This run uses the ASAP7 PDK with modified .lib files. The gates' delay, capacitance and power values were changed, so the results differ from those of the original ASAP7. The other PDK files (.lef, .gds, wire RC) are unchanged.

## config.mk

```make
export PLATFORM = asap7
export DESIGN_NAME = alu_sequencer
export DESIGN_NICKNAME = d
export VERILOG_FILES = /design/src/rtl/alu_seq_pkg.sv /design/src/rtl/alu_seq_decode.sv /design/src/rtl/alu_sequencer.sv
export SDC_FILE = /design/constraint.sdc
export NUM_CORES = 1
export LEC_CHECK = 0
export ABC_AREA = 1
export ABC_CLOCK_PERIOD_IN_PS = 740
export BUFFER_PORTS_ARGS = -buffer_cell BUFx4_ASAP7_75t_R
export CAP_MARGIN = 30
export CELL_PAD_IN_SITES_DETAIL_PLACEMENT = 1
export CELL_PAD_IN_SITES_GLOBAL_PLACEMENT = 1
export CORE_UTILIZATION = 44
export CORNER = TC
export CTS_CLUSTER_SIZE = 10
export DETAILED_ROUTE_END_ITERATION = 16
export PLACE_DENSITY_LB_ADDON = 0.1
export SYNTH_ARGS = -nofsm -noshare
export SYNTH_HDL_FRONTEND = slang
export SYNTH_SLANG_ARGS = --single-unit
export TC_NLDM_LIB_FILES = /design/modified/asap7sc7p5t_AO_RVT_TT_nldm_211120.lib /design/modified/asap7sc7p5t_INVBUF_RVT_TT_nldm_220122.lib /design/modified/asap7sc7p5t_OA_RVT_TT_nldm_211120.lib /design/modified/asap7sc7p5t_SIMPLE_RVT_TT_nldm_211120.lib /design/modified/asap7sc7p5t_SEQ_RVT_TT_nldm_220123.lib
```

## constraint.sdc

```tcl
# times in ps, capacitances in fF
create_clock -name clk -period 740 [get_ports clk]
set_input_delay 37 -clock clk [delete_from_list [all_inputs] [get_ports clk]]
set_output_delay 37 -clock clk [all_outputs]
set_load 1 [all_outputs]
```

## src/rtl/alu_seq_pkg.sv

```systemverilog
// Shared opcode, ALU-select, state and instruction-class definitions for the ALU sequencer.
// COND_BRANCH_EN (see alu_seq_decode) enables the JC/JZ conditional jumps.
package alu_seq_pkg;

  localparam int DataW = 8;
  localparam int OpW   = 4;

  localparam logic [OpW-1:0] OP_NOP = 4'b0000;
  localparam logic [OpW-1:0] OP_NOT = 4'b0101;
  localparam logic [OpW-1:0] OP_SUB = 4'b0110;
  localparam logic [OpW-1:0] OP_ADD = 4'b1001;
  localparam logic [OpW-1:0] OP_MOV = 4'b1010;
  localparam logic [OpW-1:0] OP_AND = 4'b1011;
  localparam logic [OpW-1:0] OP_JMP = 4'b1100;
  localparam logic [OpW-1:0] OP_JC  = 4'b1101;
  localparam logic [OpW-1:0] OP_JZ  = 4'b1110;
  localparam logic [OpW-1:0] OP_HLT = 4'b1111;

  // ALU select values coincide with the opcodes of the ALU instructions.
  localparam logic [OpW-1:0] ALU_S_PASS = 4'b0000;
  localparam logic [OpW-1:0] ALU_S_ADD  = OP_ADD;
  localparam logic [OpW-1:0] ALU_S_SUB  = OP_SUB;
  localparam logic [OpW-1:0] ALU_S_AND  = OP_AND;
  localparam logic [OpW-1:0] ALU_S_NOT  = OP_NOT;
  localparam logic [OpW-1:0] ALU_S_MOV  = OP_MOV;

  typedef enum logic [2:0] {
    S_IDLE   = 3'd0,
    S_FETCH  = 3'd1,
    S_DECODE = 3'd2,
    S_EXEC   = 3'd3,
    S_WB     = 3'd4,
    S_OPND   = 3'd5
  } state_e;

  typedef enum logic [2:0] {
    CLS_NOP = 3'd0,
    CLS_ALU = 3'd1,
    CLS_JMP = 3'd2,
    CLS_JC  = 3'd3,
    CLS_JZ  = 3'd4,
    CLS_HLT = 3'd5
  } iclass_e;

endpackage

```

## src/rtl/alu_seq_decode.sv

```systemverilog
// Combinational opcode decode: instruction class, ALU select and flag-update enable.
// Without COND_BRANCH_EN the JC/JZ opcodes fall through to single-byte NOP.
module alu_seq_decode
  import alu_seq_pkg::*;
(
  input  logic [OpW-1:0] opcode_i,
  output iclass_e        iclass_o,
  output logic [OpW-1:0] alu_s_o,
  output logic           flag_upd_o
);

  always_comb begin
    iclass_o   = CLS_NOP;
    alu_s_o    = ALU_S_PASS;
    flag_upd_o = 1'b0;
    case (opcode_i)
      OP_ADD: begin
        iclass_o   = CLS_ALU;
        alu_s_o    = ALU_S_ADD;
        flag_upd_o = 1'b1;
      end
      OP_SUB: begin
        iclass_o   = CLS_ALU;
        alu_s_o    = ALU_S_SUB;
        flag_upd_o = 1'b1;
      end
      OP_AND: begin
        iclass_o = CLS_ALU;
        alu_s_o  = ALU_S_AND;
      end
      OP_NOT: begin
        iclass_o = CLS_ALU;
        alu_s_o  = ALU_S_NOT;
      end
      OP_MOV: begin
        iclass_o = CLS_ALU;
        alu_s_o  = ALU_S_MOV;
      end
      OP_JMP: iclass_o = CLS_JMP;
`ifdef COND_BRANCH_EN
      OP_JC:  iclass_o = CLS_JC;
      OP_JZ:  iclass_o = CLS_JZ;
`endif
      OP_HLT: iclass_o = CLS_HLT;
      default: iclass_o = CLS_NOP;
    endcase
  end

endmodule

```

## src/rtl/alu_sequencer.sv

```systemverilog
// Multi-cycle sequencer fetching byte instructions and steering an external ALU/register file.
// Build option COND_BRANCH_EN enables JC/JZ; otherwise they execute as NOP.
module alu_sequencer
  import alu_seq_pkg::*;
(
  input  logic             clk,
  input  logic             rst_n,
  input  logic             start,
  output logic             mem_req,
  output logic [DataW-1:0] mem_addr,
  input  logic             mem_ack,
  input  logic [DataW-1:0] mem_rdata,
  output logic             alu_m,
  output logic [OpW-1:0]   alu_s,
  input  logic             alu_cf,
  input  logic             alu_zf,
  output logic [1:0]       rs_sel,
  output logic [1:0]       rd_sel,
  output logic             rf_we,
  output logic [DataW-1:0] pc,
  output logic             cf_q,
  output logic             zf_q,
  output logic             busy
);

  state_e           state_q, state_d;
  logic [DataW-1:0] pc_q, pc_d;
  logic [DataW-1:0] ir_q, ir_d;
  logic             cf_d, zf_d;

  iclass_e          iclass;
  logic [OpW-1:0]   dec_alu_s;
  logic             flag_upd;
  logic             branch_taken;

  alu_seq_decode u_decode (
    .opcode_i   (ir_q[7:4]),
    .iclass_o   (iclass),
    .alu_s_o    (dec_alu_s),
    .flag_upd_o (flag_upd)
  );

  assign branch_taken = (iclass == CLS_JMP)
                      | ((iclass == CLS_JC) & cf_q)
                      | ((iclass == CLS_JZ) & zf_q);

  always_ff @(posedge clk or negedge rst_n) begin
    if (!rst_n) begin
      state_q <= S_IDLE;
      pc_q    <= '0;
      ir_q    <= '0;
      cf_q    <= 1'b0;
      zf_q    <= 1'b0;
    end else begin
      state_q <= state_d;
      pc_q    <= pc_d;
      ir_q    <= ir_d;
      cf_q    <= cf_d;
      zf_q    <= zf_d;
    end
  end

  always_comb begin
    state_d = state_q;
    pc_d    = pc_q;
    ir_d    = ir_q;
    cf_d    = cf_q;
    zf_d    = zf_q;
    mem_req = 1'b0;
    alu_m   = 1'b0;
    alu_s   = ALU_S_PASS;
    rf_we   = 1'b0;
    case (state_q)
      S_IDLE: begin
        if (start) state_d = S_FETCH;
      end
      S_FETCH: begin
        mem_req = 1'b1;
        if (mem_ack) begin
          ir_d    = mem_rdata;
          pc_d    = pc_q + 8'd1;
          state_d = S_DECODE;
        end
      end
      S_DECODE: begin
        case (iclass)
          CLS_ALU:                 state_d = S_EXEC;
          CLS_JMP, CLS_JC, CLS_JZ: state_d = S_OPND;
          CLS_HLT:                 state_d = S_IDLE;
          default:                 state_d = S_FETCH;
        endcase
      end
      S_EXEC: begin
        alu_m = 1'b1;
        alu_s = dec_alu_s;
        if (flag_upd) begin
          cf_d = alu_cf;
          zf_d = alu_zf;
        end
        state_d = S_WB;
      end
      S_WB: begin
        alu_m   = 1'b1;
        alu_s   = dec_alu_s;
        rf_we   = 1'b1;
        state_d = S_FETCH;
      end
      S_OPND: begin
        // pc already points at the target byte, so a not-taken branch skips it.
        mem_req = 1'b1;
        if (mem_ack) begin
          pc_d    = branch_taken ? mem_rdata : pc_q + 8'd1;
          state_d = S_FETCH;
        end
      end
      default: state_d = S_IDLE;
    endcase
  end

  assign mem_addr = pc_q;
  assign pc       = pc_q;
  assign rs_sel   = ir_q[3:2];
  assign rd_sel   = ir_q[1:0];
  assign busy     = (state_q != S_IDLE);

endmodule

```

## asap7_excerpts/config.mk

```make
# Some lines of asap7/config.mk
# The design's config.mk overrides what is set with ?=.
export DONT_USE_CELLS          = *x1p*_ASAP7* *xp*_ASAP7*
export DONT_USE_CELLS          += SDF* ICG*
export IO_PLACER_H             ?= M4
export IO_PLACER_V             ?= M5
export MIN_ROUTING_LAYER       ?= M2
export MIN_CLK_ROUTING_LAYER   ?= M4
export MAX_ROUTING_LAYER       ?= M7
```

## asap7_excerpts/tech.lef

```lef
# Some lines of asap7/lef/asap7_tech_1x_201209.lef
LAYER M1
  TYPE ROUTING ;
  DIRECTION VERTICAL ;
  PITCH 0.036 ;
  WIDTH 0.018 ;
END M1
LAYER M2
  TYPE ROUTING ;
  DIRECTION HORIZONTAL ;
  WIDTH 0.018 ;
  PITCH 0.045 0.036 ;
END M2
LAYER M3
  TYPE ROUTING ;
  DIRECTION VERTICAL ;
  PITCH 0.036 ;
  WIDTH 0.018 ;
END M3
LAYER M4
  TYPE ROUTING ;
  DIRECTION HORIZONTAL ;
  PITCH 0.048 ;
  WIDTH 0.024 ;
END M4
LAYER M5
  TYPE ROUTING ;
  DIRECTION VERTICAL ;
  PITCH 0.048 ;
  WIDTH 0.024 ;
END M5
LAYER M6
  TYPE ROUTING ;
  DIRECTION HORIZONTAL ;
  PITCH 0.064 ;
  WIDTH 0.032 ;
END M6
LAYER M7
  TYPE ROUTING ;
  DIRECTION VERTICAL ;
  PITCH 0.064 ;
  WIDTH 0.032 ;
  TYPE ROUTING ;
  DIRECTION VERTICAL ;
END M7
# Some lines of asap7/lef/asap7sc7p5t_28_R_1x_220121a.lef
SITE asap7sc7p5t
  CLASS CORE ;
  SIZE 0.054 BY 0.270 ;
END asap7sc7p5t
```

## asap7_excerpts/setRC.tcl

```tcl
# Some lines of asap7/setRC.tcl
# kohm/um and fF/um, for estimates until the routed wires are extracted.
set_layer_rc -layer M2 -resistance 4.62311E-02 -capacitance 1.84542E-01
set_layer_rc -layer M3 -resistance 3.63251E-02 -capacitance 1.53955E-01
set_layer_rc -layer M4 -resistance 2.03083E-02 -capacitance 1.89434E-01
set_layer_rc -layer M5 -resistance 1.93005E-02 -capacitance 1.71593E-01
set_layer_rc -layer M6 -resistance 1.18619E-02 -capacitance 1.76146E-01
set_layer_rc -layer M7 -resistance 1.25311E-02 -capacitance 1.47030E-01
set_wire_rc -signal -resistance 3.23151E-02 -capacitance 1.73323E-01
set_wire_rc -clock -resistance 5.13971E-02 -capacitance 1.44549E-01
```

## asap7_excerpts/modified/cells.lib

```liberty
/* Modified .lib (not the original ASAP7 values) */
/* An excerpt, not the whole library; the values are the modified ones that the flow read. Cells:
   for some kinds of gate, the type with the most total area after synthesis of the first run. Some
   cells of the worst setup path after synthesis of the first run are included. Delay tables are
   given for some arcs of that path, cut to the rows and columns near its slews and loads. Of an
   arc's conditions, only those that set its delay on the path are kept. The other tables are
   samples, cut to their first index points. Units and nominal conditions, the same in each file,
   are given once. Other cells, attributes and tables are omitted. */
/* /design/modified/asap7sc7p5t_AO_RVT_TT_nldm_211120.lib (modified) */
library (asap7sc7p5t_AO_RVT_TT_nldm_211120) {
  delay_model : table_lookup;
  capacitive_load_unit (1,ff);
  leakage_power_unit : "1pW";
  time_unit : "1ps";
  voltage_unit : "1V";
  input_threshold_pct_fall : 50;
  input_threshold_pct_rise : 50;
  nom_voltage : 0.7;
  output_threshold_pct_fall : 50;
  output_threshold_pct_rise : 50;
  slew_lower_threshold_pct_fall : 10;
  slew_lower_threshold_pct_rise : 10;
  slew_upper_threshold_pct_fall : 90;
  slew_upper_threshold_pct_rise : 90;
  lu_table_template (delay_template_7x7_x1) {
    variable_1 : input_net_transition;
    variable_2 : total_output_net_capacitance;
  }
  power_lut_template (power_template_7x7_x1) {
    variable_1 : input_transition_time;
    variable_2 : total_output_net_capacitance;
  }
  cell (AO21x1_ASAP7_75t_R) {
    area : 0.08748;
    leakage_power () {
      value : 57.0265;
    }
    pin (Y) {
      direction : output;
      function : "(A1 * A2) + (B)";
      max_capacitance : 46.08;
      timing () {
        related_pin : "A1";
        timing_sense : positive_unate;
        timing_type : combinational;
        cell_rise (delay_template_7x7_x1) {
          index_1 ("5, 10, 20");
          index_2 ("0.72, 1.44, 2.88");
          values ( \
            "22.8868, 27.3788, 35.5414", \
            "24.4075, 28.8974, 37.0525", \
            "27.201, 31.6956, 39.8673" \
          );
        }
      }
      internal_power () {
        related_pin : "B";
        when : "(!A1 * !A2)";
        rise_power (power_template_7x7_x1) {
          index_1 ("5, 10, 20");
          index_2 ("0.72, 1.44, 2.88");
          values ( \
            "0.0656968, 0.0683319, 0.0704893", \
            "0.0629928, 0.065479, 0.0677157", \
            "0.0603434, 0.0624388, 0.0652613" \
          );
        }
      }
    }
    pin (A1) {
      direction : input;
      capacitance : 0.800676;
      rise_capacitance : 0.800676;
      fall_capacitance : 0.78837;
    }
    pin (A2) {
      direction : input;
      capacitance : 0.820829;
      rise_capacitance : 0.820829;
      fall_capacitance : 0.820238;
    }
    pin (B) {
      direction : input;
      capacitance : 0.821861;
      rise_capacitance : 0.812894;
      fall_capacitance : 0.821861;
    }
  }
}
/* /design/modified/asap7sc7p5t_INVBUF_RVT_TT_nldm_220122.lib (modified) */
library (asap7sc7p5t_INVBUF_RVT_TT_nldm_211120) {
  lu_table_template (delay_template_7x7_x1) {
    variable_1 : input_net_transition;
    variable_2 : total_output_net_capacitance;
  }
  cell (BUFx2_ASAP7_75t_R) {
    area : 0.0729;
    leakage_power () {
      value : 60.0274;
    }
    pin (Y) {
      direction : output;
      function : "A";
      max_capacitance : 92.16;
    }
    pin (A) {
      direction : input;
      capacitance : 0.673192;
      rise_capacitance : 0.673192;
      fall_capacitance : 0.67313;
    }
  }
  cell (BUFx6f_ASAP7_75t_R) {
    area : 0.1458;
    pin (Y) {
      direction : output;
      function : "A";
      max_capacitance : 184.32;
      timing () {
        related_pin : "A";
        timing_sense : positive_unate;
        timing_type : combinational;
        cell_rise (delay_template_7x7_x1) {
          index_1 ("20, 40, 80");
          index_2 ("5.76, 11.52, 23.04");
          values ( \
            "28.5505, 34.0213, 44.2633", \
            "35.076, 40.6069, 50.9", \
            "43.9943, 49.6214, 59.9279" \
          );
        }
      }
    }
    pin (A) {
      direction : input;
      capacitance : 1.51562;
      rise_capacitance : 1.51413;
      fall_capacitance : 1.51562;
    }
  }
  cell (INVx1_ASAP7_75t_R) {
    area : 0.04374;
    leakage_power () {
      value : 23.0215;
    }
    pin (Y) {
      direction : output;
      function : "!A";
      max_capacitance : 46.08;
    }
    pin (A) {
      direction : input;
      capacitance : 0.793508;
      rise_capacitance : 0.793508;
      fall_capacitance : 0.793148;
    }
  }
  cell (INVx2_ASAP7_75t_R) {
    area : 0.05832;
    pin (Y) {
      direction : output;
      function : "!A";
      max_capacitance : 92.16;
      timing () {
        related_pin : "A";
        timing_sense : negative_unate;
        timing_type : combinational;
        cell_rise (delay_template_7x7_x1) {
          index_1 ("10, 20, 40");
          index_2 ("1.44, 2.88, 5.76");
          values ( \
            "9.10729, 12.3061, 18.6349", \
            "12.1778, 16.3011, 22.8586", \
            "16.3558, 22.0919, 30.5923" \
          );
        }
      }
    }
    pin (A) {
      direction : input;
      capacitance : 1.5268;
      rise_capacitance : 1.5268;
      fall_capacitance : 1.52526;
    }
  }
}
/* /design/modified/asap7sc7p5t_OA_RVT_TT_nldm_211120.lib (modified) */
library (asap7sc7p5t_OA_RVT_TT_nldm_211120) {
  lu_table_template (delay_template_7x7_x1) {
    variable_1 : input_net_transition;
    variable_2 : total_output_net_capacitance;
  }
  power_lut_template (power_template_7x7_x1) {
    variable_1 : input_transition_time;
    variable_2 : total_output_net_capacitance;
  }
  cell (OAI21x1_ASAP7_75t_R) {
    area : 0.11664;
    leakage_power () {
      value : 109.266;
    }
    pin (Y) {
      direction : output;
      function : "(!A1 * !A2) + (!B)";
      max_capacitance : 46.08;
      timing () {
        related_pin : "B";
        timing_sense : negative_unate;
        timing_type : combinational;
        when : "(!A1 * A2)";
        cell_fall (delay_template_7x7_x1) {
          index_1 ("5, 10, 20, 40");
          index_2 ("0.72, 1.44, 2.88");
          values ( \
            "9.87293, 12.4739, 17.4862", \
            "11.7785, 14.259, 19.3222", \
            "14.9016, 18.0076, 23.2476", \
            "19.1742, 23.3322, 30.075" \
          );
        }
      }
      internal_power () {
        related_pin : "B";
        when : "(!A1 * A2)";
        rise_power (power_template_7x7_x1) {
          index_1 ("5, 10");
          index_2 ("0.72, 1.44, 2.88");
          values ( \
            "0.20741, 0.209637, 0.213217", \
            "0.201368, 0.205403, 0.206869" \
          );
        }
      }
    }
    pin (A1) {
      direction : input;
      capacitance : 1.03453;
      rise_capacitance : 1.03453;
      fall_capacitance : 1.02026;
    }
    pin (A2) {
      direction : input;
      capacitance : 0.885822;
      rise_capacitance : 0.885822;
      fall_capacitance : 0.885752;
    }
    pin (B) {
      direction : input;
      capacitance : 1.16314;
      rise_capacitance : 1.16115;
      fall_capacitance : 1.16314;
    }
  }
}
/* /design/modified/asap7sc7p5t_SIMPLE_RVT_TT_nldm_211120.lib (modified) */
library (asap7sc7p5t_SIMPLE_RVT_TT_nldm_211120) {
  lu_table_template (delay_template_7x7_x1) {
    variable_1 : input_net_transition;
    variable_2 : total_output_net_capacitance;
  }
  cell (AND3x1_ASAP7_75t_R) {
    area : 0.08748;
    leakage_power () {
      value : 59.4484;
    }
    pin (Y) {
      direction : output;
      function : "(A * B * C)";
      max_capacitance : 46.08;
    }
    pin (A) {
      direction : input;
      capacitance : 0.631038;
      rise_capacitance : 0.630339;
      fall_capacitance : 0.631038;
    }
    pin (B) {
      direction : input;
      capacitance : 0.591726;
      rise_capacitance : 0.591726;
      fall_capacitance : 0.578978;
    }
    pin (C) {
      direction : input;
      capacitance : 0.59095;
      rise_capacitance : 0.59095;
      fall_capacitance : 0.577026;
    }
  }
  cell (AND3x4_ASAP7_75t_R) {
    area : 0.20412;
    pin (Y) {
      direction : output;
      function : "(A * B * C)";
      max_capacitance : 184.32;
      timing () {
        related_pin : "A";
        timing_sense : positive_unate;
        timing_type : combinational;
        cell_rise (delay_template_7x7_x1) {
          index_1 ("5, 10, 20");
          index_2 ("2.88, 5.76, 11.52");
          values ( \
            "30.357, 35.429, 43.8613", \
            "32.1552, 37.0364, 45.4553", \
            "35.6257, 40.6708, 49.0772" \
          );
        }
      }
    }
    pin (A) {
      direction : input;
      capacitance : 1.06455;
      rise_capacitance : 1.06304;
      fall_capacitance : 1.06455;
    }
    pin (B) {
      direction : input;
      capacitance : 1.01954;
      rise_capacitance : 1.01954;
      fall_capacitance : 0.980518;
    }
    pin (C) {
      direction : input;
      capacitance : 1.05373;
      rise_capacitance : 1.05373;
      fall_capacitance : 1.01357;
    }
  }
  cell (NAND2x1_ASAP7_75t_R) {
    area : 0.08748;
    leakage_power () {
      value : 35.5818;
    }
    pin (Y) {
      direction : output;
      function : "(!A) + (!B)";
      max_capacitance : 46.08;
    }
    pin (A) {
      direction : input;
      capacitance : 1.32685;
      rise_capacitance : 1.32685;
      fall_capacitance : 1.27832;
    }
    pin (B) {
      direction : input;
      capacitance : 1.32704;
      rise_capacitance : 1.32505;
      fall_capacitance : 1.32704;
    }
  }
  cell (NAND2x2_ASAP7_75t_R) {
    area : 0.1458;
    pin (Y) {
      direction : output;
      function : "(!A) + (!B)";
      max_capacitance : 92.16;
      timing () {
        related_pin : "B";
        timing_sense : negative_unate;
        timing_type : combinational;
        cell_rise (delay_template_7x7_x1) {
          index_1 ("20, 40");
          index_2 ("1.44, 2.88, 5.76");
          values ( \
            "14.2578, 17.9345, 24.1695", \
            "19.0644, 24.0052, 31.887" \
          );
        }
      }
    }
    pin (A) {
      direction : input;
      capacitance : 2.57555;
      rise_capacitance : 2.57555;
      fall_capacitance : 2.4757;
    }
    pin (B) {
      direction : input;
      capacitance : 2.73296;
      rise_capacitance : 2.73111;
      fall_capacitance : 2.73296;
    }
  }
  cell (NOR2x1_ASAP7_75t_R) {
    area : 0.08748;
    leakage_power () {
      value : 45.1345;
    }
    pin (Y) {
      direction : output;
      function : "(!A * !B)";
      max_capacitance : 46.08;
      timing () {
        related_pin : "A";
        timing_sense : negative_unate;
        timing_type : combinational;
        cell_rise (delay_template_7x7_x1) {
          index_1 ("5, 10");
          index_2 ("0.72, 1.44");
          values ( \
            "10.1608, 13.2324", \
            "11.8069, 14.9027" \
          );
        }
      }
    }
    pin (A) {
      direction : input;
      capacitance : 1.33181;
      rise_capacitance : 1.28178;
      fall_capacitance : 1.33181;
    }
    pin (B) {
      direction : input;
      capacitance : 1.35285;
      rise_capacitance : 1.35285;
      fall_capacitance : 1.34956;
    }
  }
  cell (OR3x1_ASAP7_75t_R) {
    area : 0.08748;
    leakage_power () {
      value : 60.2598;
    }
    pin (Y) {
      direction : output;
      function : "(A) + (B) + (C)";
      max_capacitance : 46.08;
      timing () {
        related_pin : "A";
        timing_sense : positive_unate;
        timing_type : combinational;
        cell_rise (delay_template_7x7_x1) {
          index_1 ("5, 10, 20");
          index_2 ("0.72, 1.44");
          values ( \
            "12.3734, 15.2195", \
            "13.9318, 16.7725", \
            "16.6055, 19.4531" \
          );
        }
      }
    }
    pin (A) {
      direction : input;
      capacitance : 0.621084;
      rise_capacitance : 0.621084;
      fall_capacitance : 0.618883;
    }
    pin (B) {
      direction : input;
      capacitance : 0.580715;
      rise_capacitance : 0.56883;
      fall_capacitance : 0.580715;
    }
    pin (C) {
      direction : input;
      capacitance : 0.581015;
      rise_capacitance : 0.568022;
      fall_capacitance : 0.581015;
    }
  }
  cell (TIEHIx1_ASAP7_75t_R) {
    area : 0.04374;
    leakage_power () {
      value : 0.68393;
    }
    pin (H) {
      direction : output;
      function : "1";
    }
  }
  cell (XOR2x2_ASAP7_75t_R) {
    area : 0.16038;
    leakage_power () {
      value : 117.255;
    }
    pin (Y) {
      direction : output;
      function : "(A * !B) + (!A * B)";
      max_capacitance : 92.16;
      timing () {
        related_pin : "A";
        timing_sense : positive_unate;
        timing_type : combinational;
        when : "!B";
        cell_rise (delay_template_7x7_x1) {
          index_1 ("5, 10, 20");
          index_2 ("1.44, 2.88, 5.76");
          values ( \
            "18.5898, 21.7426, 27.1459", \
            "19.5633, 22.7139, 28.1172", \
            "21.3684, 24.5043, 29.8887" \
          );
        }
      }
    }
    pin (A) {
      direction : input;
      capacitance : 1.32601;
      rise_capacitance : 1.20837;
      fall_capacitance : 1.32601;
    }
    pin (B) {
      direction : input;
      capacitance : 1.39972;
      rise_capacitance : 1.39972;
      fall_capacitance : 1.38865;
    }
  }
}
/* /design/modified/asap7sc7p5t_SEQ_RVT_TT_nldm_220123.lib (modified) */
library (asap7sc7p5t_SEQ_RVT_TT_nldm_220123) {
  lu_table_template (delay_template_7x7) {
    variable_1 : input_net_transition;
    variable_2 : total_output_net_capacitance;
  }
  power_lut_template (passive_power_template_7x1) {
    variable_1 : input_transition_time;
  }
  cell (DFFASRHQNx1_ASAP7_75t_R) {
    area : 0.37908;
    leakage_power () {
      value : 155.82;
    }
    pin (QN) {
      direction : output;
      function : "IQN";
      max_capacitance : 46.08;
      timing () {
        related_pin : "CLK";
        timing_sense : non_unate;
        timing_type : rising_edge;
        cell_fall (delay_template_7x7) {
          index_1 ("5, 10");
          index_2 ("1.44, 2.88");
          values ( \
            "51.7384, 59.8223", \
            "53.2735, 61.3614" \
          );
        }
      }
    }
    pin (CLK) {
      direction : input;
      capacitance : 0.583253;
      rise_capacitance : 0.583253;
      fall_capacitance : 0.580981;
      internal_power () {
        when : "(!D * !RESETN * !SETN * !QN)";
        rise_power (passive_power_template_7x1) {
          index_1 ("5, 10, 20");
          values ( \
            "0.168219, 0.166388, 0.163314" \
          );
        }
      }
    }
    pin (D) {
      direction : input;
      capacitance : 0.707716;
      rise_capacitance : 0.707716;
      fall_capacitance : 0.704031;
    }
    pin (RESETN) {
      direction : input;
      capacitance : 0.932135;
      rise_capacitance : 0.932135;
      fall_capacitance : 0.929028;
    }
    pin (SETN) {
      direction : input;
      capacitance : 1.36011;
      rise_capacitance : 1.35732;
      fall_capacitance : 1.36011;
    }
    ff (IQN,IQNN) {
      clear : "!SETN";
      clocked_on : "CLK";
      next_state : "!D";
      preset : "!RESETN";
    }
  }
}
```

(results with the modified .lib)
Word level (Yosys, flattened, before mapping)
Index checks and enable logic that the tools add are counted.
{ "word_totals": {"inputBits": 14, "regBits": 21, "output_inout_bits": 30, "word_cells": 58} }
{ "op_classes": {"eq_ne": 20, "mux": 16, "n_reduce_logical": 12, "addsub": 1, "bitwise_logic": 4} }
{ "ops": {"columns": ["cell", "count"], "rows": [
  ["$mux W8", 3],
  ["$eq A4 B4 Y1 const B", 5],
  ["$pmux W4 S5", 1],
  ["$pmux W3 S3", 2],
  ["$pmux W3 S6", 1],
  ["$pmux W8 S2", 1],
  ["$eq A3 B2 Y1 const B", 4],
  ["$eq A3 B3 Y1 const B", 4],
  ["$mux W3", 3],
  ["$add A8 B1 Y8 const B", 1],
  ["$eq A4 B3 Y1 const B", 2],
  ["$eq A3 B1 Y1 const B", 2],
  ["$ne A2 B2 Y1 const B", 3],
  ["$reduce_and A3 Y1", 2],
  ["$reduce_or A2 Y1", 3],
  ["$reduce_or A5 Y1", 1],
  ["$mux W1", 4],
  ["$mux W4", 1],
  ["$reduce_and A2 Y1", 2],
  ["$logic_not A3 Y1", 1],
  ["$reduce_bool A3 Y1", 1],
  ["$reduce_or A3 Y1", 1],
  ["$and A1 B1 Y1", 2],
  ["$or A1 B1 Y1", 2],
  ["$reduce_bool A2 Y1", 1]
]} }

Logic depth before layout (Yosys ltp)
Gate-level depths: netlist of the first run.
{ "logic_depth": {"depth_word": 10, "depth_mapped": 8, "ltp_nobuf": 7} }

Modules after synthesis
Synthesis of the first run repeated with hierarchy kept, for this count alone.
{ "unflattened": {"hier_cells": 199, "area_unflattened_um2": 23.561} }
{ "modules_own_cells": {"columns": ["module", "area_per_inst_um2", "seq_area_each_um2", "instances", "cells_per_inst"], "rows": [
  ["alu_sequencer", 21.287, 7.961, 1, 176],
  ["alu_seq_decode", 2.274, 0.000, 1, 23]
]} }

Least setup slack after synthesis of the first run
OpenSTA, ideal clock, no wires.
{ "synth_path": {"path_type": "flip-flop to flip-flop", "from": "register state_q[0]", "to": "register pc_q[7] (netlist: mem_addr[7])", "setup_slack_ps": 484.9, "required_ps": 717.7, "path_stages_with_launch": 9, "arrival_time_ps": 232.8, "setup_ps": 22.3, "period_less_slack_ps": 255.1, "n_path_buf": 2, "path_cell_list": "DFFASRHQNx1 > BUFx6f > INVx4 > AND3x4 > BUFx6f > OAI21x1 > INVx2 > OAI21x1 > NAND2x2"} }
{ "synth_between": {"elab_chain_cells": 3, "elab_cells_between_ends": 7, "cone_classes": "eq/ne (4); mux (1); reduce/logical (2)"} }
{ "synth_lines": {"columns": ["element", "line", "rtl"], "rows": [
  ["from (decl)", "alu_sequencer.sv:26", "state_e state_q, state_d;"],
  ["from (signal assigned)", "alu_sequencer.sv:55", "state_q <= state_d;"],
  ["$eq A3 B1 Y1 or $eq A3 B3 Y1 (tied branches)", "alu_sequencer.sv:73", "case (state_q)"],
  ["$ne A2 B2 Y1 (no source line) or $reduce_bool A2 Y1 (tied branches)", null, null],
  ["$reduce_and A3 Y1 (no source line)", null, null],
  ["to (signal assigned)", "alu_sequencer.sv:56", "pc_q <= pc_d;"],
  ["to (decl)", "alu_sequencer.sv:27", "logic [DataW-1:0] pc_q, pc_d;"]
]} }
Several ways; a longest one is shown, not always the timed one.
A chain may end at the register's enable or synchronous reset.

Worst setup path after layout of the first run
{ "layout_path": {"from": "register state_q[2]", "to": "output port alu_s[3]"} }
{ "layout_between": {"elab_chain_cells": 3, "elab_cells_between_ends": 4, "cone_classes": "eq/ne (2); mux (1); reduce/logical (1)"} }
{ "layout_lines": {"columns": ["element", "line", "rtl"], "rows": [
  ["$eq A3 B2 Y1 or $eq A3 B3 Y1 (tied branches)", "alu_sequencer.sv:73", null],
  ["$reduce_or A2 Y1 (no source line) *", null, null],
  ["$mux W4 *", "alu_sequencer.sv:73", null],
  ["to (decl)", "alu_sequencer.sv:14", "output logic [OpW-1:0] alu_s,"]
]} }
Mark *: on every way between the ends. The rest lies on a longest branch, timed or not.

Use of the excerpt's cells after synthesis of the first run
{ "synth_cells_by_type": {"columns": ["lib_cell", "count", "total_area_um2"], "rows": [
  ["DFFASRHQNx1", 21, 7.961],
  ["OAI21x1", 15, 1.750],
  ["AO21x1", 16, 1.400],
  ["INVx1", 29, 1.268],
  ["NAND2x1", 13, 1.137],
  ["BUFx2", 13, 0.948],
  ["AND3x1", 10, 0.875],
  ["NOR2x1", 9, 0.787],
  ["XOR2x2", 4, 0.642],
  ["OR3x1", 7, 0.612],
  ["BUFx6f", 3, 0.437],
  ["INVx2", 4, 0.233],
  ["AND3x4", 1, 0.204],
  ["NAND2x2", 1, 0.146],
  ["TIEHIx1", 1, 0.044],
  ["types not in the excerpt (11)", 29, 3.149],
  ["total", 176, 21.593]
]} }

Worst setup path after synthesis of the first run, arc by arc
OpenSTA, ideal clock, no wires.
{ "synth_launch": {"path_type": "flip-flop to flip-flop", "launch_clock_arrival_ps": 0.0} }
{ "synth_path_arcs": {"columns": ["lib_cell", "arc", "edges", "in_slew_ps", "load_cap_fF", "arc_delay_ps", "t_out_ps"], "rows": [
  ["DFFASRHQNx1", "CLK->QN", "rise->fall", 0.0, 1.52, 50.6, 50.6],
  ["BUFx6f", "A->Y", "fall->fall", 25.2, 8.75, 34.9, 85.5],
  ["INVx4", "A->Y", "fall->rise", 19.3, 3.77, 13.3, 98.8],
  ["AND3x4", "A->Y", "rise->rise", 14.9, 4.73, 37.0, 135.8],
  ["BUFx6f", "A->Y", "rise->rise", 23.0, 7.90, 31.6, 167.4],
  ["OAI21x1", "B->Y", "rise->fall", 20.8, 1.53, 18.5, 185.9],
  ["INVx2", "A->Y", "fall->rise", 21.0, 1.16, 11.6, 197.5],
  ["OAI21x1", "B->Y", "rise->fall", 12.3, 2.73, 19.7, 217.2],
  ["NAND2x2", "B->Y", "fall->rise", 35.6, 0.71, 15.6, 232.8]
]} }
{ "synth_capture": {"arrival_time_ps": 232.8, "required_ps": 717.7, "setup_slack_ps": 484.9} }

(results with the modified .lib)
==> results.sh, run 1 <==
export IMPL_syn_inst=176
export IMPL_ir_drop_uv=1130
export IMPL_endpoint_kind="output port"
export IMPL_drc_errors=0
export IMPL_clk_pin_slew_worst_paths_ps=58
export IMPL_initial_core_util=0.459
export IMPL_gr_usage_m2=0.145
export IMPL_clock_sinks=21
export IMPL_slew_violations=0
export IMPL_yosysTopAreaCell="DFFASRHQNx1"
export IMPL_num_antenna_cells=0
export IMPL_required_ps=703
export IMPL_use_m4=0.0224
export IMPL_dp_cells=270
export IMPL_slew_headroom=0.674
export IMPL_ys_flop_type="DFFASRHQNx1"
export IMPL_hold_class="in -> async"
export IMPL_die_w_um=9.01
export IMPL_grt_busiest_layer="M2"
export IMPL_skew_ps=6.38
export IMPL_fp_dieH_um=9.01
export IMPL_max_stage_delay_ps=104
export IMPL_cp_max_fo=14
export IMPL_numPortBuffers=43
export IMPL_cp_data_arrival_time_ps=363
export IMPL_ctsHoldBuffers=4
export IMPL_yosysUniqueCellTypes=26
export IMPL_drtIter0Drc=5
export IMPL_final_net_count=243
export IMPL_vias=1588
export IMPL_worst_slew_pin_slew_ps=104
export IMPL_ant_nets=0
export IMPL_grt_pass1_vias=1607
export IMPL_rsz0062_at_grt="no"
export IMPL_r2r_cells=4
export IMPL_power_leakage_nw=10.6
export IMPL_dr_pass1_iters=2
export IMPL_ff2ff_setup_slack_ps=436
export IMPL_critPathLaunchType="flop"
export IMPL_htree_levels=1
export IMPL_r2r_end="ir_q[0]$_DFFE_PN0P_"
export IMPL_cp_num_buf_inv=4
export IMPL_tns_ps=0
export IMPL_cts_made_buffers=3
export IMPL_grt_total_usage=0.0689
export IMPL_hold_viol_final=0
export IMPL_vias_per_cell=5.71
export IMPL_crit_top_cell="INVx1"
export IMPL_fmax_mhz=2500
export IMPL_syn_area_um2=21.6
export IMPL_cts_buffer_depth=2
export IMPL_core_um2=47.0
export IMPL_wire_per_inst_um=1.55
export IMPL_tritoncts="built"
export IMPL_placed_area_um2=26.6
export IMPL_outcome="completed"
export IMPL_syn_avg_cell_area_um2=0.123
export IMPL_finalCritPeriodShare=0.541
export IMPL_synth_xor_xnor_area_share=0.0297
export IMPL_cts_setup_buffers=0
export IMPL_rows=25
export IMPL_grt_pass1_wl_um=712
export IMPL_cp_top_family="flip-flops"
export IMPL_dieArea_um2=81.1
export IMPL_worstSetupPathType="reg -> out"
export IMPL_fin_crit_ps=400
export IMPL_place_congestion=0.510
export IMPL_synth_common_cells="INVx1, DFFASRHQNx1, AO21x1"
export IMPL_synth_warnings=1
export IMPL_synthTopCellsByArea="DFFASRHQNx1, OAI21x1, AO21x1"
export IMPL_gr_total_overflow=0
export IMPL_final_cell_area_um2=27.2
export IMPL_crit_slowest_cell="DFFASRHQNx1"
export IMPL_ios=44
export IMPL_areaGrowthSynthToFinish_pct=26.0
export IMPL_cts_resized=0
export IMPL_yosysTopAreaCellShare=0.369
export IMPL_rr_startpoint="state_q[0]$_DFFE_PN0P_"
export IMPL_grt_max_degree=23
export IMPL_setup_viol=0
export IMPL_synthAdderAreaFrac=0
export IMPL_wl_um=431
export IMPL_seq_area_frac_synth=0.369
export IMPL_synth_compound_area_frac=0.222
export IMPL_crit_chain="INVx1 > OR3x1 > OA21x2 > INVx3 > NAND2x1 > INVx1 > BUFx4"
export IMPL_synth_comb_area_leader="simple AND/OR/NAND/NOR gates"
export IMPL_clock_root_buffer="BUFx2"
export IMPL_grtUsagem3=0.144
export IMPL_synth_most_common_cell="INVx1"
export IMPL_p_per_area_mw_per_mm2=7360
export IMPL_synthSimpleGateAreaFrac=0.223
export IMPL_clk_latency_ps=68
export IMPL_fin_cells=278
export IMPL_place_hpwl_um=350
export IMPL_post_route_util=0.579
export IMPL_layout_drive_gt1_share=0.316
export IMPL_cap_viol_max_count=0
export IMPL_ys_ff_latch=21
export IMPL_async_flop_share=1.00
==> logic make-up (layout without fill, tap and decap cells) <==
group / count (synthesis) / count (layout)
AOI/OAI and AO/OA: 44 / 44
xor gates and xnor gates: 4 / 4
buffers and inverters: 54 / 86
DFF: 21 / 21
other: 1 / 21
and+or+nand+nor: 52 / 52
==> stage by stage <==
step / setup WS, ps / hold WS, ps / total power, mW
after floorplan: 485 / 18.2 / 0.155
after global placement: 427 / 62.4 / 0.182
after detailed placement: 421 / 63.4 / 0.185
after CTS: 338 / 3.05 / 0.202
after global routing: 323 / 2.04 / 0.210
final: 340 / 3.67 / 0.200
==> where the power goes <==
part / total (mW) / internal (mW) / leakage, nW / switching, mW
Clock: 0.0170 / 0.00397 / 0.113 / 0.0130
Sequential: 0.0564 / 0.0334 / 1.90 / 0.0229
Combinational: 0.127 / 0.0529 / 8.57 / 0.0739
==> how the worst max path moves through the flow <==
| stage | start | end | slack, ps | depth (start not counted) |
|---|---|---|---|---|
| 6_report | state_q[2]$_DFFE_PN0P_ | alu_s[3] | 340 | 7 |
| 5_1_grt | state_q[2]$_DFFE_PN0P_ | alu_s[3] | 323 | 7 |
| 4_1_cts | state_q[2]$_DFFE_PN0P_ | alu_s[3] | 338 | 7 |
| 3_5_place_dp | state_q[2]$_DFFE_PN0P_ | alu_s[3] | 421 | 7 |
| 3_3_place_gp | state_q[2]$_DFFE_PN0P_ | alu_s[3] | 427 | 7 |
| 2_1_floorplan | state_q[0]$_DFFE_PN0P_ | mem_addr[7]$_DFFE_PN0P_ | 485 | 8 |
==> layout make-up <==
class                   instances  area [um^2]
clock buffers                   3        0.219
clock inverters                 1       0.0583
fillers                       376         19.8
inverters                      35         1.66
multi-input cells             100         10.2
flip-flops and latches         21         7.96
well taps                      50         1.46
tie cells                      21        0.919
repair buffers                 47         4.68
==> layer usage <==
layer	vias to the layer above	wire length, um
M1	634	-
M2	850	161
M3	77	213
M4	27	37
M5	0	19
M6	0	0
M7	-	0
==> layout by cell type, fill, tap and decap left out <==
cell         Yosys  final
NOR2x1           9      9
OR3x1            7      7
NAND2x1         13     13
INVx4            1      1
BUFx2           13      7
AO21x1          16     16
DFFASRHQNx1     21     21
AOI21x1          4      4
AND3x1          10     10
INVx1           29     29
NAND2x2          1      1
AND3x4           1      1
OAI22x1          6      6
OA21x2           3      3
TIEHIx1          1     21
INVx3            1      1
INVx2            4      5
AND2x2           4      4
XOR2x2           4      4
BUFx4            0     43
OR4x1            5      5
OR3x2            1      1
OR2x2            1      1
OAI21x1         15     15
==> flip-flops by register name (all words and copies together) (netlist names) <==
signal,count
state_q,3
ir_q,8
zf_q,1
mem_addr,8
cf_q,1
==> worst reg2reg max path, delay by kind of cell, from the launching register on <==
family	cells	stage delay, ps
flops	1	97
simple gates	2	121
compound gates	1	45
buf+inv	1	23
No activity file was read; power rests on OpenSTA's default activity.
==> inputs of run 2 (changes only) <==
- ABC_CLOCK_PERIOD_IN_PS: 740 -> 415
- CORE_UTILIZATION: 44 -> 41
- clock period: 740 -> 415 ps (I/O delays scaled with it)
(results with the modified .lib)
==> run 2 against run 1 <==
Net effect:
- highest routed layer unchanged
- first-iteration DRC count grew to 9.0 times the previous value
- register-to-register slack got worse by 330 ps
- non-clock buffer count is 9 higher
- sequential power up 77%
- via count is 5.7% higher
- global-route usage shrank 0.28 points
- critical endpoint unchanged
- clock power is 81% higher
==> results.sh, run 2 (synthesized netlist as in run 1, its figures left out) <==
export IMPL_r2r_cells=4
export IMPL_seqCellArea_um2=7.96
export IMPL_cts_made_buffers=3
export IMPL_place_congestion=0.517
export IMPL_hold_viol_final=0
export IMPL_pre_cts_slack_ps=111
export IMPL_cp_data_arrival_time_ps=367
export IMPL_gr_total_overflow=0
export IMPL_place_hpwl_um=366
export IMPL_num_antenna_cells=0
export IMPL_cts_buffer_depth=2
export IMPL_areaGrowthSynthToFinish_pct=29.3
export IMPL_rows=26
export IMPL_htree_levels=1
export IMPL_initial_core_util=0.428
export IMPL_post_route_util=0.554
export IMPL_final_cell_area_um2=27.9
export IMPL_die_w_um=9.26
export IMPL_swShare=0.549
export IMPL_grt_total_usage=0.0660
export IMPL_placed_area_um2=26.7
export IMPL_r2r_end="ir_q[7]$_DFFE_PN0P_"
export IMPL_clock_root_buffer="BUFx2"
export IMPL_drc_errors=0
export IMPL_pwr_share_comb=0.638
export IMPL_power_leakage_nw=10.9
export IMPL_fin_crit_ps=387
export IMPL_switching_power_mw=0.199
export IMPL_vias=1678
export IMPL_slew_violations=0
export IMPL_tritoncts="built"
export IMPL_p_seq_frac=0.277
export IMPL_clk_latency_ps=70
export IMPL_slew_headroom=0.539
export IMPL_critPathLaunchType="flop"
export IMPL_clk_pin_slew_worst_paths_ps=60
export IMPL_clock_sinks=21
export IMPL_tns_ps=0
export IMPL_outcome="completed"
export IMPL_cp_max_fo=14
export IMPL_fmax_mhz=2580
export IMPL_required_ps=394
export IMPL_rsz0062_at_grt="no"
export IMPL_fp_dieH_um=9.26
export IMPL_final_net_count=252
export IMPL_grt_pass1_wl_um=744
export IMPL_fillCellCount=398
export IMPL_skew_ps=7.14
export IMPL_dieArea_um2=85.7
export IMPL_finalCritPeriodShare=0.933
export IMPL_power_share_clock=0.085
export IMPL_hold_depth=4
export IMPL_setup_slack_ps=27.7
export IMPL_cap_viol_max_count=0
export IMPL_ff2ff_setup_slack_ps=110
export IMPL_p_per_area_mw_per_mm2=13000
export IMPL_multi_input_comb_area_um2=10.2
export IMPL_final_common_cell="BUFx4"
export IMPL_rr_startpoint="state_q[0]$_DFFE_PN0P_"
export IMPL_worstHoldStart="alu_cf"
export IMPL_cts_setup_buffers=0
export IMPL_wire_per_inst_um=1.56
export IMPL_grt_max_degree=23
export IMPL_dr_pass1_iters=2
export IMPL_worst_slew_pin_slew_ps=148
export IMPL_core_um2=50.4
export IMPL_layout_common_cells="BUFx4, INVx1, DFFASRHQNx1, TIEHIx1"
export IMPL_layout_drive_gt1_share=0.342
export IMPL_ir_drop_uv=1960
export IMPL_hold_path_end="cf_q$_DFFE_PN0P_"
export IMPL_setup_viol=0
export IMPL_drtIter0Drc=45
export IMPL_numPortBuffers=43
export IMPL_vias_per_cell=5.81
export IMPL_wl_um=451
export IMPL_endpoint_kind="output port"
export IMPL_grt_pass1_vias=1644
export IMPL_ant_nets=0
export IMPL_hold_class="in -> reg"
export IMPL_power_internal_mw=0.164
export IMPL_ios=44
export IMPL_worstSetupPathType="reg -> out"
-- run 2: cell types whose count changed in the layout (fill, tap and decap cells not counted) --
cell   change
BUFx2      +9
-- run 2: area by class of cell --
| class | count | share of cell area |
|---|---|---|
| Multi-Input combinational cell | 100 | 0.367 |
| Sequential cell | 21 | 0.285 |
| Timing Repair Buffer | 56 | 0.191 |
| Inverter | 35 | 0.0595 |
| Tap cell | 52 | 0.0543 |
| Tie cell | 21 | 0.0329 |
| Clock buffer | 3 | 0.00783 |
| Clock inverter | 1 | 0.00209 |
-- run 2: through the flow --
step | hold slack, ps | std cells | power, mW
finish | 4.26 | 289 | 0.362
global route | 0.752 | 289 | 0.380
CTS | 0.256 | 288 | 0.365
detailed placement | 48.9 | 272 | 0.330
global placement | 48.7 | 272 | 0.325
floorplan | 1.92 | 196 | 0.277
-- run 2: worst max path at each step --
stage | endpoint | depth (start not counted) | from
after floorplan | mem_addr[7]$_DFFE_PN0P_ | 8 | state_q[0]$_DFFE_PN0P_
after CTS | alu_s[3] | 7 | state_q[2]$_DFFE_PN0P_
after global routing | alu_s[3] | 7 | state_q[2]$_DFFE_PN0P_
after global placement | alu_s[3] | 7 | state_q[2]$_DFFE_PN0P_
final | alu_s[3] | 7 | state_q[2]$_DFFE_PN0P_
after detailed placement | alu_s[3] | 7 | state_q[2]$_DFFE_PN0P_
-- run 2: power groups by stage --
| stage | Sequential (mW) | Clock (mW) | Combinational [mW] |
|---|---|---|---|
| 6_report | 0.100 | 0.0308 | 0.231 |
| 5_1_grt | 0.103 | 0.0325 | 0.244 |
| 4_1_cts | 0.101 | 0.0312 | 0.233 |
| 3_5_place_dp | 0.102 | 0 | 0.228 |
| 3_3_place_gp | 0.101 | 0 | 0.224 |
| 2_1_floorplan | 0.0892 | 0 | 0.188 |
-- run 2: per-layer routing --
metal | track usage | vias to the layer above | wire length [um]
M6 | 0 | 0 | 0
M1 | - | 652 | -
M7 | 0 | - | 0
M3 | 0.136 | 109 | 225
M5 | 0.0281 | 0 | 24
M2 | 0.135 | 890 | 159
M4 | 0.0231 | 27 | 42
-- run 2: what timing repair did --
item                                   CTS  global route
gates resized for setup                  0             0
hold buffers                            12             1
endpoints found under the hold margin   29             1
-- run 2: worst max-delay path, stage by stage (launching register included) --
cell and delay (ps):
DFFASRHQNx1 104, INVx1 45, OR3x1 39, OA21x2 38, INVx3 17, NAND2x1 11, INVx1 11, BUFx4 30
==> inputs of run 3 (changes only) <==
- CORE_UTILIZATION: 41 -> 42
- CTS_BUF_LIST: unset -> BUFx4_ASAP7_75t_R
- PLACE_DENSITY_LB_ADDON: 0.1 -> 0.3
(results with the modified .lib)
==> run 3 against run 2 <==
Net effect:
- the flow now finishes with violations (negative hold slack)
- global-route usage increased by 0.28 points
- routed wire length decreased by 0.67%
- clock skew decreased by 3.2 ps
- clock-buffer cell count unchanged
- sequential share of layout area increased by 0.060 points
- combinational power decreased by 2%
- core utilization increased by 0.30 points
- critical path depth unchanged
- clock power increased by 14%
- critical endpoint unchanged
- non-clock buffer count decreased by 2
- largest power group unchanged
- register-to-register slack improved by 11 ps
==> results.sh, run 3 (synthesized netlist as in run 1, its figures left out) <==
export IMPL_power_leakage_nw=10.9
export IMPL_gr_total_overflow=0
export IMPL_wl_m3_um=238
export IMPL_skew_ps=3.95
export IMPL_finalHoldWorstSlack_ps=-0.465
export IMPL_worstSetupPathType="reg -> out"
export IMPL_layout_common_cells="BUFx4, INVx1, DFFASRHQNx1, TIEHIx1, AO21x1"
export IMPL_grt_pass1_vias=1652
export IMPL_grt_total_usage=0.0688
export IMPL_pwr_share_comb=0.625
export IMPL_hold_depth=3
export IMPL_rows=26
export IMPL_power_internal_mw=0.167
export IMPL_tns_ps=0
export IMPL_cts_setup_buffers=0
export IMPL_ff2ff_setup_slack_ps=121
export IMPL_drtIter0Drc=36
export IMPL_setup_viol=0
export IMPL_worstHoldStart="start"
export IMPL_pre_cts_slack_ps=113
export IMPL_slew_violations=0
export IMPL_ir_drop_uv=2270
export IMPL_dr_pass1_iters=2
export IMPL_place_congestion=0.498
export IMPL_fin_crit_ps=382
export IMPL_switching_power_mw=0.196
export IMPL_clk_pin_slew_worst_paths_ps=36
export IMPL_vias=1624
export IMPL_core_um2=50.0
export IMPL_hold_viol_final=1
export IMPL_m4_wirelength_um=28
export IMPL_worst_slew_pin_slew_ps=148
export IMPL_ios=44
export IMPL_htree_levels=1
export IMPL_drc_errors=0
export IMPL_wl_um=448
export IMPL_layout_drive_gt1_share=0.336
export IMPL_hold_class="in -> reg"
export IMPL_cp_max_fo=14
export IMPL_endpoint_kind="output port"
export IMPL_post_route_util=0.557
export IMPL_power_share_clock=0.097
export IMPL_p_per_area_mw_per_mm2=13000
export IMPL_clock_root_buffer="BUFx4"
export IMPL_required_ps=394
export IMPL_swShare=0.541
export IMPL_vias_per_cell=5.66
export IMPL_grt_max_degree=23
export IMPL_final_common_cell="BUFx4"
export IMPL_fmax_mhz=2620
export IMPL_r2r_end="ir_q[2]$_DFFE_PN0P_"
export IMPL_outcome="finished with violations"
export IMPL_numPortBuffers=43
export IMPL_num_antenna_cells=0
export IMPL_critPathLaunchType="flop"
export IMPL_p_seq_frac=0.278
export IMPL_dieArea_um2=84.1
export IMPL_cts_buffer_depth=2
export IMPL_cts_made_buffers=3
export IMPL_areaGrowthSynthToFinish_pct=29.0
export IMPL_cap_viol_max_count=0
export IMPL_cp_data_arrival_time_ps=362
export IMPL_rr_startpoint="state_q[0]$_DFFE_PN0P_"
export IMPL_final_net_count=250
export IMPL_grt_pass1_wl_um=755
export IMPL_wl_m2_um=162
export IMPL_fp_dieH_um=9.17
export IMPL_hold_path_end="state_q[0]$_DFFE_PN0P_"
export IMPL_clock_sinks=21
export IMPL_place_hpwl_um=357
export IMPL_initial_core_util=0.432
export IMPL_slew_headroom=0.537
export IMPL_r2r_cells=4
export IMPL_wire_per_inst_um=1.56
export IMPL_tritoncts="built"
export IMPL_clk_latency_ps=72
export IMPL_rsz0062_at_grt="no"
export IMPL_violations="negative hold slack"
export IMPL_setup_slack_ps=32.7
export IMPL_die_w_um=9.17
export IMPL_ant_nets=0
export IMPL_finalCritPeriodShare=0.921
export IMPL_design_power_total_mw=0.363
## run 3: final cells by class
class                           instances  area, um^2
Sequential cell                        21        7.96
Fill cell                             397        22.2
Tie cell                               21       0.919
Inverter                               35        1.66
Clock inverter                          1      0.0583
Clock buffer                            3       0.306
Timing Repair Buffer                   54        5.19
Tap cell                               52        1.52
Multi-Input combinational cell        100        10.2
## run 3: metal layers
metal  track usage  vias up  share of wire
M1               -      648              -
M2           0.141      865           0.36
M3           0.150       84           0.53
M4          0.0168       27          0.063
M5          0.0240        0          0.040
M6               0        0              0
M7               0        -              0
## run 3: worst max-delay path by stage
stage                                         end  slack (ps)              startpoint
after global placement                   alu_s[3]         118  state_q[2]$_DFFE_PN0P_
final                                    alu_s[3]          33  state_q[2]$_DFFE_PN0P_
after global routing                     alu_s[3]          19  state_q[2]$_DFFE_PN0P_
after CTS                                alu_s[3]          32  state_q[2]$_DFFE_PN0P_
after floorplan           mem_addr[7]$_DFFE_PN0P_         160  state_q[0]$_DFFE_PN0P_
after detailed placement                 alu_s[3]         113  state_q[2]$_DFFE_PN0P_
## run 3: what timing repair did
| action | in CTS | in global routing |
|---|---|---|
| hold buffers | 11 | 0 |
| endpoints found under the hold margin | 29 | 0 |
| gates resized for setup | 0 | 0 |
## run 3: power groups by stage
stage | registers [mW] | clock network, mW | logic (mW)
2_1_floorplan | 0.0892 | 0 | 0.188
6_report | 0.101 | 0.0351 | 0.227
5_1_grt | 0.104 | 0.0370 | 0.240
3_3_place_gp | 0.101 | 0 | 0.225
3_5_place_dp | 0.103 | 0 | 0.227
4_1_cts | 0.101 | 0.0355 | 0.230
## run 3: worst max-delay path, cell delays in order (launching register included)
cell         delay (ps)
DFFASRHQNx1         100
INVx1                45
OR3x1                39
OA21x2               37
INVx3                16
NAND2x1              11
INVx1                10
BUFx4                30
## run 3: per-stage QoR
stage	area, um^2	cells
global route	27.9	287
detailed placement	26.7	272
floorplan	22.5	196
global placement	26.7	272
CTS	27.9	287
finish	27.9	287
